===== src/rtl/i2s_receive_if.sv =====
// AXI4-Stream bundle carrying captured I2S words out of the receiver.
interface i2s_receive_if #(
    parameter int unsigned DATA_WIDTH = 32
);
    logic [DATA_WIDTH-1:0] tdata;
    logic                  tvalid;
    logic                  tlast;
    logic                  tready;

    modport master (output tdata, output tvalid, output tlast, input tready);
    modport slave  (input tdata, input tvalid, input tlast, output tready);
endinterface


===== src/rtl/i2s_receive.sv =====
// I2S slave receiver: oversamples sck/ws/sd, deserialises L/R words and streams
// them out of a small FIFO as AXI4-Stream (left first, right with TLAST).
module i2s_receive #(
    parameter int unsigned DATA_WIDTH = 32,
    parameter int unsigned FIFO_DEPTH = 4
) (
    input  logic          M_AXIS_ACLK,
    input  logic          M_AXIS_ARESET,
    input  logic          sck,
    input  logic          ws,
    input  logic          sd,
    i2s_receive_if.master m_axis,
    output logic          overrun
);
    localparam int unsigned PtrW = $clog2(FIFO_DEPTH);
    localparam int unsigned CntW = $clog2(FIFO_DEPTH + 1);
    localparam int unsigned BitW = $clog2(DATA_WIDTH + 1);
    localparam logic [CntW-1:0] MaxFillForLeft = CntW'(FIFO_DEPTH - 2);
    localparam logic [BitW-1:0] WordBits = BitW'(DATA_WIDTH);

    typedef enum logic {StUnsync, StRun} state_e;

    state_e                state_q, state_d;
    logic [2:0]            sck_sync_q, sck_sync_d;
    logic [1:0]            ws_sync_q, ws_sync_d;
    logic [1:0]            sd_sync_q, sd_sync_d;
    logic                  ws_prev_q, ws_prev_d;
    logic [BitW-1:0]       bit_cnt_q, bit_cnt_d;
    logic [DATA_WIDTH-1:0] word_q, word_d;
    logic                  commit_q, commit_d;
    logic                  commit_last_q, commit_last_d;
    logic [DATA_WIDTH-1:0] commit_word_q, commit_word_d;
    logic                  left_ok_q, left_ok_d;
    logic                  overrun_q, overrun_d;
    logic [DATA_WIDTH:0]   mem_q [FIFO_DEPTH];
    logic [DATA_WIDTH:0]   mem_d [FIFO_DEPTH];
    logic [PtrW-1:0]       wr_ptr_q, wr_ptr_d;
    logic [PtrW-1:0]       rd_ptr_q, rd_ptr_d;
    logic [CntW-1:0]       count_q, count_d;

    logic sck_rise, ws_bit, sd_bit, boundary, out_valid, fifo_wr, fifo_rd;

    // sync_q[1] is the synchronised level, sck_sync_q[2] its one-cycle history
    assign sck_rise  = sck_sync_q[1] & ~sck_sync_q[2];
    assign ws_bit    = ws_sync_q[1];
    assign sd_bit    = sd_sync_q[1];
    assign boundary  = sck_rise & (ws_bit != ws_prev_q);
    assign out_valid = (count_q != '0);
    assign fifo_rd   = out_valid & m_axis.tready;

    always_comb begin
        sck_sync_d    = {sck_sync_q[1:0], sck};
        ws_sync_d     = {ws_sync_q[0], ws};
        sd_sync_d     = {sd_sync_q[0], sd};
        state_d       = state_q;
        ws_prev_d     = ws_prev_q;
        bit_cnt_d     = bit_cnt_q;
        word_d        = word_q;
        commit_d      = 1'b0;
        commit_last_d = commit_last_q;
        commit_word_d = commit_word_q;
        if (sck_rise) begin
            ws_prev_d = ws_bit;
            if (state_q == StRun && bit_cnt_q < WordBits) begin
                word_d    = word_q | ({sd_bit, {(DATA_WIDTH - 1){1'b0}}} >> bit_cnt_q);
                bit_cnt_d = bit_cnt_q + BitW'(1);
            end
            // The boundary bit is the old channel's LSB, so it lands before the commit
            if (boundary) begin
                commit_d      = (state_q == StRun);
                commit_last_d = ws_prev_q;
                commit_word_d = word_d;
                word_d        = '0;
                bit_cnt_d     = '0;
                state_d       = StRun;
            end
        end
    end

    always_comb begin
        left_ok_d = left_ok_q;
        overrun_d = overrun_q;
        fifo_wr   = 1'b0;
        if (commit_q) begin
            if (!commit_last_q) begin
                // Only admit a left word when its right partner is sure to fit too
                if (count_q > MaxFillForLeft) begin
                    overrun_d = 1'b1;
                    left_ok_d = 1'b0;
                end else begin
                    fifo_wr   = 1'b1;
                    left_ok_d = 1'b1;
                end
            end else begin
                fifo_wr   = left_ok_q;
                left_ok_d = 1'b0;
            end
        end
        mem_d    = mem_q;
        wr_ptr_d = wr_ptr_q;
        rd_ptr_d = rd_ptr_q;
        count_d  = count_q;
        if (fifo_wr) begin
            mem_d[wr_ptr_q] = {commit_last_q, commit_word_q};
            wr_ptr_d        = wr_ptr_q + PtrW'(1);
        end
        if (fifo_rd) begin
            rd_ptr_d = rd_ptr_q + PtrW'(1);
        end
        case ({fifo_wr, fifo_rd})
            2'b10:   count_d = count_q + CntW'(1);
            2'b01:   count_d = count_q - CntW'(1);
            default: count_d = count_q;
        endcase
    end

    always_ff @(posedge M_AXIS_ACLK or posedge M_AXIS_ARESET) begin
        if (M_AXIS_ARESET) begin
            state_q       <= StUnsync;
            sck_sync_q    <= '0;
            ws_sync_q     <= '0;
            sd_sync_q     <= '0;
            ws_prev_q     <= 1'b0;
            bit_cnt_q     <= '0;
            word_q        <= '0;
            commit_q      <= 1'b0;
            commit_last_q <= 1'b0;
            commit_word_q <= '0;
            left_ok_q     <= 1'b0;
            overrun_q     <= 1'b0;
            wr_ptr_q      <= '0;
            rd_ptr_q      <= '0;
            count_q       <= '0;
            for (int i = 0; i < FIFO_DEPTH; i++) begin
                mem_q[i] <= '0;
            end
        end else begin
            state_q       <= state_d;
            sck_sync_q    <= sck_sync_d;
            ws_sync_q     <= ws_sync_d;
            sd_sync_q     <= sd_sync_d;
            ws_prev_q     <= ws_prev_d;
            bit_cnt_q     <= bit_cnt_d;
            word_q        <= word_d;
            commit_q      <= commit_d;
            commit_last_q <= commit_last_d;
            commit_word_q <= commit_word_d;
            left_ok_q     <= left_ok_d;
            overrun_q     <= overrun_d;
            wr_ptr_q      <= wr_ptr_d;
            rd_ptr_q      <= rd_ptr_d;
            count_q       <= count_d;
            mem_q         <= mem_d;
        end
    end

    assign m_axis.tvalid                = out_valid;
    assign {m_axis.tlast, m_axis.tdata} = mem_q[rd_ptr_q];
    assign overrun                      = overrun_q;
endmodule


===== src/flat_wrapper.sv =====
// flat-port wrapper written by rule: the top's interface ports become plain ports
module i2s_receive_flat 
#(
    parameter int unsigned DATA_WIDTH = 32,
    parameter int unsigned FIFO_DEPTH = 4
)
  (M_AXIS_ACLK, M_AXIS_ARESET, sck, ws, sd, overrun, m_axis_tdata, m_axis_tvalid, m_axis_tlast, m_axis_tready);
  i2s_receive_if #(.DATA_WIDTH(DATA_WIDTH)) m_axis_i ();
  input  logic M_AXIS_ACLK;
  input  logic M_AXIS_ARESET;
  input  logic sck;
  input  logic ws;
  input  logic sd;
  output logic overrun;
  output wire logic [$bits(m_axis_i.tdata)-1:0] m_axis_tdata;
  output wire logic [$bits(m_axis_i.tvalid)-1:0] m_axis_tvalid;
  output wire logic [$bits(m_axis_i.tlast)-1:0] m_axis_tlast;
  input wire logic [$bits(m_axis_i.tready)-1:0] m_axis_tready;
  assign m_axis_tdata = m_axis_i.tdata;
  assign m_axis_tvalid = m_axis_i.tvalid;
  assign m_axis_tlast = m_axis_i.tlast;
  assign m_axis_i.tready = m_axis_tready;
  i2s_receive #(.DATA_WIDTH(DATA_WIDTH), .FIFO_DEPTH(FIFO_DEPTH)) u_core (.M_AXIS_ACLK(M_AXIS_ACLK), .M_AXIS_ARESET(M_AXIS_ARESET), .sck(sck), .ws(ws), .sd(sd), .m_axis(m_axis_i), .overrun(overrun));
endmodule

===== config.mk =====
export PLATFORM = asap7
export DESIGN_NAME = i2s_receive_flat
export DESIGN_NICKNAME = d
export VERILOG_FILES = /design/src/rtl/i2s_receive_if.sv /design/src/rtl/i2s_receive.sv /design/src/flat_wrapper.sv
export SDC_FILE = /design/constraint.sdc
export NUM_CORES = 1
export LEC_CHECK = 0
export ABC_CLOCK_PERIOD_IN_PS = 705
export BUFFER_PORTS_ARGS = -buffer_cell BUFx2_ASAP7_75t_R
export CAP_MARGIN = 20
export CORE_UTILIZATION = 35
export CORNER = BC
export DETAILED_ROUTE_END_ITERATION = 16
export GPL_ROUTABILITY_DRIVEN = 0
export GPL_TIMING_DRIVEN = 0
export PLACE_DENSITY = 0.49
export SKIP_LAST_GASP = 1
export SLEW_MARGIN = 0
export SYNTH_ARGS = -nofsm -noshare
export SYNTH_HDL_FRONTEND = slang
export SYNTH_SLANG_ARGS = --single-unit

===== constraint.sdc =====
# times in ps, capacitances in fF
create_clock -name M_AXIS_ACLK -period 705 [get_ports M_AXIS_ACLK]
set_clock_uncertainty 15 [all_clocks]
set_input_delay 141 -clock M_AXIS_ACLK [delete_from_list [all_inputs] [get_ports M_AXIS_ACLK]]
set_output_delay 141 -clock M_AXIS_ACLK [all_outputs]
set_load 2 [all_outputs]

After elaboration in Yosys (flattened, before gate mapping):

Index checks and enable logic that the tools add are counted.

* output and inout bits: 35
* flip-flop bits (word level): 222
* logic and storage cells: 66

* shift-type cells: 1
* reduce and logical (&&, ||, !) cells: 8
* equal/unequal tests: 3
* mux-type cells: 17
* bitwise operators: 8
* $add $sub $neg: 5
* $lt $le $gt $ge: 5

Operator list (count)
* 132-bit bitwise mux: 1
* 33-bit 2-to-1 mux: 3
* 33-bit binary-select mux with 2-bit select: 1
* 33-bit demux with 2-bit select: 1
* 32-bit 2-to-1 mux: 2
* 32-bit bitwise OR: 1
* 32-bit by 6-bit >> shifter with 32-bit output: 1
* 6-bit 2-to-1 mux: 2
* 6-bit by 1-bit adder with 6-bit output (second input constant): 1
* 3-bit >= comparator (second input constant): 2
* 6-bit less-than comparator (second input constant): 1
* 1-bit 2-to-1 mux: 6
* 2-bit NOT with 3-bit output: 2
* 3-bit one-hot mux with 2 select lines: 1
* 2-bit by 1-bit adder with 2-bit output (second input constant): 2
* 2-bit AND reduction: 2
* 2-bit nonzero test: 2
* 3-bit by 1-bit adder with 3-bit output (second input constant): 1
* 1-bit AND: 3
* 3-bit by 2-bit greater-than comparator with 1-bit output (second input constant): 1
* 3-bit by 1-bit less-than comparator with 1-bit output (second input constant): 1
* 3-bit AND reduction: 1
* 3-bit nonzero test: 1
* 3-bit by 1-bit subtractor with 3-bit output (second input constant): 1
* 5 further kinds: 7

Logic depth before layout (Yosys ltp):

Gate-level depths: netlist (run 1).

* word-level depth: 6
* depth in mapped cells: 9
* gate-level depth less buffers: 4

Worst setup path after synthesis (run 1):

No wires, ideal clock.

* kind: register -> output
* start: register u_core.rd_ptr_q[0]
* end: output m_axis_tdata[10]
* required time: 549.0 ps
* data arrival time: 149.9 ps
* cell stages (with the launch flop): 6
* slack: 399.1 ps
* buffers on the path: 2
* cell sequence: DFFASRHQNx1 > BUFx2 > INVx1 > BUFx2 > OAI21x1 > AO21x1

* cells in the longest elaborated chain, start to end: 4

Ends and longest elaborated chain
* start: declaration: line i2s_receive.sv:38 `logic [PtrW-1:0] rd_ptr_q, rd_ptr_d;`
* start signal: assignment: line i2s_receive.sv:151 `rd_ptr_q <= rd_ptr_d;`
* 2-bit NOT with 3-bit output (not written as such): line i2s_receive.sv:158 `assign {m_axis.tlast, m_axis.tdata} = mem_q[rd_ptr_q];`
* 33-bit binary-select mux with 2-bit select: line i2s_receive.sv:158
* 33-bit 2-to-1 mux (not written as such) (2 in series): line i2s_receive.sv:158
* end: declaration: line flat_wrapper.sv:15 `output wire logic [$bits(m_axis_i.tdata)-1:0] m_axis_tdata;`

Every way passes these cells. The select of a mux whose other input is x is not followed.

Worst setup path in the final report (run 1):

* start: register u_core.rd_ptr_q[0]
* end: output m_axis_tdata[16]

Same word-level chain as after synthesis.

==> metrics, run 1 <==
pwr/cell area=11,800 nW/um^2; synthesized cell area=160 um^2; GRT Overall Usage=8.13%; vias in the first global route=9,450; combinational power share=41.3%; DP HPWL=2660 um; Die Height=23.4 um; outcome=complete, no violations; Worst slew margin=68.8%; Synth cell types=26; Warnings, synthesis=1; Nets=1,292; Pleak=87.2 nW; DIE WIDTH=23.4 um; RSZ-0062 raised after global routing=no; layout cell share with drive strength beyond 1=26.6%; Clock Pin Slew Worst Setup and Hold Paths=16 ps; Sw Ratio=37.4%; top post-synthesis cells by count=DFFASRHQNx1 (222), AOI21x1 (133), AND3x1 (109), NAND2x1 (70), OA211x2 (70); asr flop ratio synth=100%; WL M4=186 um; placed cell areas=178 um^2; initial core utilization=35.6%; later-pin clock latency in the skew report=64 ps; Clock Path Buffers=3; worst setup path start=u_core.rd_ptr_q[0]; min-delay worst type=reg2reg; I/O Pins=41; syn avg cell area=0.159 um^2; Hold Crit Start=u_core.sck_sync_q[0]; global-route wire length before repair=5660 um; area leader, netlist=DFFASRHQNx1; CTS root buffer=BUFx8; Flop pwr share=40.1%; post-route DRC violation count=0; Post-DRT Antenna Nets=0; largest net degree at the start of global routing=59; grt ovf=0; Worst Setup End Kind=output pin; post-synth top area share=52.6%; top cells by area, synth=DFFASRHQNx1 (53%), AOI21x1 (9.7%), AND3x1 (6.0%); DR top layer=M5; worst-margin pin slew=100 ps; register area share after synthesis=52.6%; number of setup buffers added after CTS=0; CTS Buf Count=15; CP Data Required Time=549 ps; min Tclk post-route=417 ps; most frequent cell after synthesis=DFFASRHQNx1; Top FF cell, synth=DFFASRHQNx1; vias=10,697; final cell count without fillers=1,450; switching power=0.000814 W; critical path class=reg2out; CTS Sinks=222; placed insts=1,425; Die ar.=547 um^2; CTS tree=built; Final Max Slew Viols=0; Worst setup SP type=flip-flop; Rows=78; port bufs=40; f_max=2400 MHz; P&R area growth vs syn=15.4%; H-Tree Level Count=1; FF-to-FF Start=u_core.commit_last_q; peak supply drop=4820 uV; Setup Viol. Count Final=0; M3 WL post-DR=1910 um; core area=449 um^2; First-pass DRT Iterations=3; Synth Register Bits=222; hold buffers post-CTS=0; Hold Violations, Final=0; clock power share=18.7%; Resized Gates After CTS=0; Antenna Cells=0; Hold Slack=15.6 ps; Post-Layout Inst Area=185 um^2; WL M2=1620 um; DRT Wirelength=3760 um; Gate Count Post-Synth=1,004; max-cap violations=0; DR vias/cell=7.38; Final period util=59.1%; DR iter-0 viols=219; WL/cell=2.59 um; worst endpoint data arrival time=261 ps; Internal Power=0.00136 W; Max FO, Critical Path=10
## placed cells by master (no fill, tap or decap), drive strengths merged
cell       synthesis  layout
INV               55      57
DFFASRHQN        222     222
AOI21            133     133
NOR3               1       1
NOR2              37      37
TIEHI              1     222
AND4               1       1
XNOR2              9       9
BUF               85     151
OA211             70      70
AND2               3       3
OR5                8       8
NAND2             73      73
OR2               36      36
OR3                9       9
AO21              34      34
AOI221             1       1
AND3             109     109
OR4                8       8
OAI21             40      40
OA21              68      68
CKINVDC            0       1
NAND3              1       1
## final cells by class
| cell class | count | area (um^2) |
|---|---|---|
| Multi-Input combinational cell | 641 | 65.6 |
| Clock inverter | 3 | 0.554 |
| Sequential cell | 222 | 84.2 |
| Tie cell | 222 | 9.71 |
| Timing Repair Buffer | 44 | 4.20 |
| Inverter | 55 | 2.43 |
| Clock buffer | 22 | 5.63 |
| Buffer | 85 | 7.74 |
| Fill cell | 2252 | 265 |
| Tap cell | 156 | 4.55 |
## final timing paths
kind | endpoint | slack [ps] | cells past startpoint
max in group asynchronous | u_core.mem_q[52] | 460 | 5
worst min register to register | u_core.sck_sync_q[1] | 16 | 1
worst max register to register | u_core.mem_q[6] | 454 | 8
min in group asynchronous | u_core.count_q[2] | 74 | 2
worst min-delay path | u_core.sck_sync_q[1] | 16 | 1
worst max-delay path | m_axis_tdata[16] | 288 | 6
## registers in the layout, summed over array words and instances (netlist names), 2 cells and up
| register | flops |
|---|---|
| u_core.sck_sync_q | 3 |
| u_core.wr_ptr_q | 2 |
| u_core.bit_cnt_q | 6 |
| u_core.ws_sync_q | 2 |
| u_core.rd_ptr_q | 2 |
| u_core.mem_q | 132 |
| u_core.sd_sync_q | 2 |
| u_core.word_q | 32 |
| u_core.commit_word_q | 32 |
| u_core.count_q | 3 |
## worst max-delay path, stage by stage (launching register included)
cell and delay [ps]:
DFFASRHQNx1 43, BUFx2 26, INVx1 31, BUFx2 38, OAI21x1 18, AO21x1 16
BUFx2 15
## stage by stage
stage | worst slack (ps) | setup TNS (ps) | power (W) | utilization [%]
floorplan | 128 | 0 | 0.00159 | -
global placement | -43.8 | -4868 | 0.00180 | 39.4
detailed placement | 354 | 0 | 0.00179 | 39.7
CTS | 285 | 0 | 0.00220 | 41.1
global route | 274 | 0 | 0.00226 | 41.1
finish | 288 | 0 | 0.00218 | 41.1
## power groups by stage
stage               Clock (W)  Sequential, W  Combinational [W]
global route         0.000427       0.000885           0.000948
floorplan                   0       0.000867           0.000721
finish               0.000407       0.000872           0.000898
CTS                  0.000415       0.000874           0.000910
detailed placement          0       0.000885           0.000908
global placement            0       0.000895           0.000902
## metal layers
metal  vias up  track usage [%]
M3         416             17.0
M4          48             1.01
M6           0                0
M1        3799                -
M2        6434             20.6
M7           -                0
M5           0             1.02
## cell families (layout without fill, tap and decap cells)
kind of cell	after synthesis	in the layout	share of synthesized area, %
buffers and inverters	140	209	6.34
xor gates and xnor gates	9	9	0.902
and+or+nand+nor	286	286	16.1
other	1	222	0.0273
AOI/OAI and AO/OA	346	346	24.0
DFF	222	222	52.6
(Power assumes the default switching activity.)
==> run 2, diff against run 1 <==
ABC_AREA = 1   (was default)
ABC_CLOCK_PERIOD_IN_PS = 440   (was 705)
clock period = 440 ps   (was 705 ps; I/O delays follow)
==> run 2 against run 1 <==
  * Sequential share of layout area is essentially flat
  * Critical endpoint is now m_axis_tdata[21]
  * Synthesized cell count grew 6.1%
  * Sequential cell count is the same
  * Highest routed layer unchanged
==> metrics, run 2 <==
Synth cell types=23; Critical path buffers and inverters=4; syn avg cell area=0.151 um^2; FF-to-FF Start=u_core.count_q[2]; global-route wire length before repair=5400 um; min Tclk post-route=349 ps; WL/cell=2.34 um; worst-margin pin slew=154 ps; First-pass DRT Iterations=3; Hold Violations, Final=0; DRT Wirelength=3540 um; max FFs per register=132; DIE WIDTH=23.4 um; peak supply drop=6940 uV; Layout fillers=2,325; initial core utilization=35.2%; Hold Path End=u_core.sd_sync_q[0]; total power=0.00298 W; largest net degree at the start of global routing=80; number of setup buffers added after CTS=0; Gate Count Post-Synth=1,065; Max FO, Critical Path=10; core area=456 um^2; pwr/cell area=16,200 nW/um^2; Resized Gates After CTS=0; Hold Crit Start=sd; Top Registers=u_core.mem_q: 132 flops, u_core.commit_word_q: 32 flops, u_core.word_q: 32 flops; H-Tree Level Count=1; Nets=1,352; Clock Path Buffers=3; DR iter-0 viols=191; Die ar.=549 um^2; Final Max Slew Viols=0; I/O Pins=41; FF-to-FF path depth=6; f_max=2870 MHz; RSZ-0062 raised after global routing=no; Antenna Cells=0; CTS root buffer=BUFx8; min-delay worst type=in2reg; area leader, netlist=DFFASRHQNx1; top cells by area, synth=DFFASRHQNx1 (52%), AO21x1 (9.7%), AOI21x1 (8.8%); Top FF cell, synth=DFFASRHQNx1; Synth Register Bits=222; Warnings, synthesis=1; commonest cells after routing, fill and taps aside=DFFASRHQNx1 (222), TIEHIx1 (222), AO21x1 (178); post-synth top area share=52.4%; Worst path most repeated cell=BUFx2; register area share after synthesis=52.4%; P&R area growth vs syn=14.8%; Hold Slack=8.17 ps; port bufs=40; fin util=40.5%; Final period util=79.3%; worst hold stages=1; hold buffers post-CTS=0; slowest CP cell=DFFASRHQNx1; worst stage delay on the critical path=39 ps; reg2reg setup slack=174 ps; Worst slew margin=52.0%; Worst Setup End Kind=output pin; Post-DRT Antenna Nets=0; Pleak=79.9 nW; Reg with most FFs=u_core.mem_q; CP cell instances=BUFx2 > INVx1 > BUFx2 > AO21x1 > AO21x1 > NAND2x1 > BUFx2; GRT Overall Usage=7.72%; DP HPWL=2540 um; vias=10,163; critical path class=reg2out; delay-heaviest family, CP=buffers and inverters; DR vias/cell=6.73; grt ovf=0; CTS Buf Count=15; top post-synthesis cells by count=DFFASRHQNx1 (222), AO21x1 (178), NOR2x1 (135), AOI21x1 (121), NAND2x1 (109); synthesized cell area=161 um^2; r2r endpoint=u_core.mem_q[119]; Rows=79; worst endpoint data arrival time=246 ps; Setup Viol. Count Final=0; max-cap violations=0; final setup margin=91.2 ps; outcome=complete, no violations; CTS tree=built; vias in the first global route=9,131; Die Height=23.4 um; worst slack, placed=154 ps; CP Data Required Time=337 ps; most frequent cell after synthesis=DFFASRHQNx1; layout cell share with drive strength beyond 1=11.5%; post-route DRC violation count=0; Worst setup SP type=flip-flop; later-pin clock latency in the skew report=63 ps; asr flop ratio synth=100%; CTS Sinks=222; Clock Pin Slew Worst Setup and Hold Paths=14 ps; Final TNS setup=0 ps
run 2: cell count changes after synthesis, moves of 9 or more:
cell     change
AO21x1     +144
OA21x2      -65
OR2x2       -36
NOR2x1      +98
AND3x1      -81
INVx1       +40
NAND2x1     +39
AOI21x1     -12
OAI21x1     +34
OA211x2     -70
OR3x1        -9
run 2: final cells by class:
type,count,area (um^2),area share [%]
timing repair buffer,43,3.88,2.10
sequential,222,84.2,45.6
buffer,70,5.66,3.07
clock buffer,22,5.47,2.96
tap,158,4.61,2.50
clock inverter,2,0.175,0.0948
multi-input combinational,676,66.6,36.1
inverter,96,4.29,2.32
tie,222,9.71,5.26
run 2: power by group:
part / switching, W / internal (W) / total (W)
clock network: 0.000277 / 0.000346 / 0.000623
registers: 0.000183 / 0.000979 / 0.00116
logic: 0.000674 / 0.000522 / 0.00120
total: 0.00113 / 0.00185 / 0.00298
run 2: routing by layer:
metal	wire, um	up-vias	global-route usage [%]
M1	-	3796	-
M6	0	0	0
M7	0	-	0
M4	145	51	1.06
M2	1520	5992	19.2
M3	1800	324	16.2
M5	73	0	1.19
run 2: metrics by stage:
step           cell area [um^2]  cells
2_1_floorplan               170   1286
3_3_place_gp                178   1484
4_1_cts                     185   1511
3_5_place_dp                179   1487
5_1_grt                     185   1511
6_report                    185   1511
run 2: cells by family (layout without fill, tap and decap cells):
kind of cell,count (synthesis),in the layout,share of synthesized area [%]
compound gates,380,380,24.5
xor+xnor,7,7,0.699
buf+inv,166,233,6.15
flops,222,222,52.4
other cells,1,222,0.0272
simple gates,289,289,16.3
run 2: worst max-delay path by stage:
stage	to	cells past startpoint	startpoint
2_1_floorplan	u_core.bit_cnt_q[0]	1	M_AXIS_ARESET
3_3_place_gp	u_core.mem_q[95]	2	M_AXIS_ARESET
3_5_place_dp	m_axis_tdata[21]	7	u_core.rd_ptr_q[0]
4_1_cts	m_axis_tdata[21]	7	u_core.rd_ptr_q[0]
5_1_grt	m_axis_tdata[18]	7	u_core.rd_ptr_q[0]
6_report	m_axis_tdata[21]	7	u_core.rd_ptr_q[0]
run 2: worst register-to-register path: stages (launching register included):
cell	delay (ps)
DFFASRHQNx1	56
OAI21x1	22
OAI21x1	49
NAND3x1	25
BUFx3	27
BUFx2	39
AOI21x1	18
==> run 3, diff against run 2 <==
ABC_CLOCK_PERIOD_IN_PS = 370   (was 440)
clock period = 370 ps   (was 440 ps; I/O delays follow)
==> run 3 against run 2 <==
  * Die area is the same
  * Power is 19% higher
  * Clock power is 19% higher
  * Critical path depth unchanged
  * Routed wire length up 0.14%
  * Hold slack worse by 3.1 ps
  * Combinational power grew 18%
  * Register-to-register slack worse by 70 ps
  * First-iteration DRC count unchanged
  * Non-clock buffer count rose by 3
  * Final area is 0.12% higher
  * Critical endpoint unchanged
  * Largest cell class unchanged
==> metrics, run 3 (synthesized netlist as in run 2, its figures left out) <==
multi-input gate area in the final layout=66.6 um^2; Final period util=90.5%; DP HPWL=2540 um; CTS root buffer=BUFx8; Setup Viol. Count Final=0; hold buffers post-CTS=3; CTS Buf Count=15; Worst Setup End Kind=output pin; final cell count without fillers=1,514; Nets=1,355; Post-DRT Antenna Nets=0; Worst slew margin=53.6%; layout cell share with drive strength beyond 1=11.7%; f_max=2990 MHz; min Tclk post-route=335 ps; Die ar.=549 um^2; global-route wire length before repair=5400 um; grt ovf=0; Rows=79; Resized Gates After CTS=0; Max FO, Critical Path=10; worst hold stages=2; number of setup buffers added after CTS=0; DR iter-0 viols=191; outcome=complete, no violations; Reg area=84.2 um^2; CP Data Required Time=281 ps; commonest cells after routing, fill and taps aside=DFFASRHQNx1 (222), TIEHIx1 (222), AO21x1 (178); P&R area growth vs syn=15.0%; largest net degree at the start of global routing=80; Die Height=23.4 um; port bufs=40; First-pass DRT Iterations=4; Clock Path Buffers=3; DIE WIDTH=23.4 um; FF-to-FF path depth=6; M3 WL post-DR=1800 um; placed cell areas=179 um^2; initial core utilization=35.2%; Post-Layout Inst Area=185 um^2; placed insts=1,487; critical path class=reg2out; Hold Violations, Final=0; core area=456 um^2; Pleak=80.1 nW; WL M4=140 um; vias=10,189; I/O Pins=41; DRT Wirelength=3540 um; max-cap violations=0; later-pin clock latency in the skew report=63 ps; Top Registers=u_core.mem_q: 132 flops, u_core.commit_word_q: 32 flops, u_core.word_q: 32 flops; worst endpoint data arrival time=246 ps; max FFs per register=132; min-delay worst type=in2reg; pwr/cell area=19,200 nW/um^2; Antenna Cells=0; H-Tree Level Count=1; Reg with most FFs=u_core.mem_q; Layout fillers=2,326; GRT Overall Usage=7.72%; DR top layer=M5; DR vias/cell=6.73; Clock Pin Slew Worst Setup and Hold Paths=15 ps; WL M2=1520 um; worst-margin pin slew=149 ps; CTS tree=built; post-route DRC violation count=0; CTS Sinks=222; WL/cell=2.34 um; peak supply drop=8260 uV; fin util=40.5%; Worst setup SP type=flip-flop; reg2reg setup slack=104 ps; Final Max Slew Viols=0; RSZ-0062 raised after global routing=no; vias in the first global route=9,131
-- run 3: final timing paths --
path,to,start
worst max-delay path,m_axis_tdata[21],u_core.rd_ptr_q[0]
worst min-delay path,u_core.sd_sync_q[0],sd
worst max register to register,u_core.mem_q[119],u_core.count_q[2]
worst min register to register,u_core.sck_sync_q[1],u_core.sck_sync_q[0]
max in group asynchronous,u_core.mem_q[56],M_AXIS_ARESET
min in group asynchronous,u_core.word_q[10],M_AXIS_ARESET
-- run 3: layout make-up --
cell class              instances  area share, %
well taps                     158           2.49
inverters                      96           2.32
tie cells                     222           5.25
plain buffers                  70           3.06
repair buffers                 46           2.22
clock inverters                 2         0.0947
flip-flops and latches        222           45.5
clock buffers                  22           2.96
multi-input cells             676           36.1
-- run 3: report_power, final --
| group | total (W) | internal [W] | leakage (nW) | switching [W] |
|---|---|---|---|---|
| sequential | 0.00138 | 0.00116 | 24.1 | 0.000218 |
| combinational | 0.00142 | 0.000622 | 50.5 | 0.000802 |
| clock | 0.000741 | 0.000411 | 5.47 | 0.000330 |
| total | 0.00355 | 0.00220 | 80.1 | 0.00135 |
-- run 3: through the flow --
step	total power, W	hold WS [ps]	setup WS [ps]	setup TNS (ps)
after floorplan	0.00252	15.8	74.9	0
after global placement	0.00284	16.2	-45.5	-4491
after global routing	0.00369	2.51	22.6	0
after CTS	0.00358	3.17	30.4	0
final	0.00355	5.05	35.2	0
after detailed placement	0.00284	16.6	98.4	0
-- run 3: metal layers --
| metal | up-vias | global-route usage [%] |
|---|---|---|
| M1 | 3802 | - |
| M2 | 6021 | 19.2 |
| M3 | 312 | 16.2 |
| M4 | 54 | 1.06 |
| M5 | 0 | 1.19 |
| M6 | 0 | 0 |
| M7 | - | 0 |
-- run 3: critical path, cell delays in order, from the launching register on --
cell and delay, ps:
DFFASRHQNx1 39, BUFx2 24, INVx1 20, BUFx2 30
AO21x1 20, AO21x1 17, NAND2x1 13, BUFx2 17
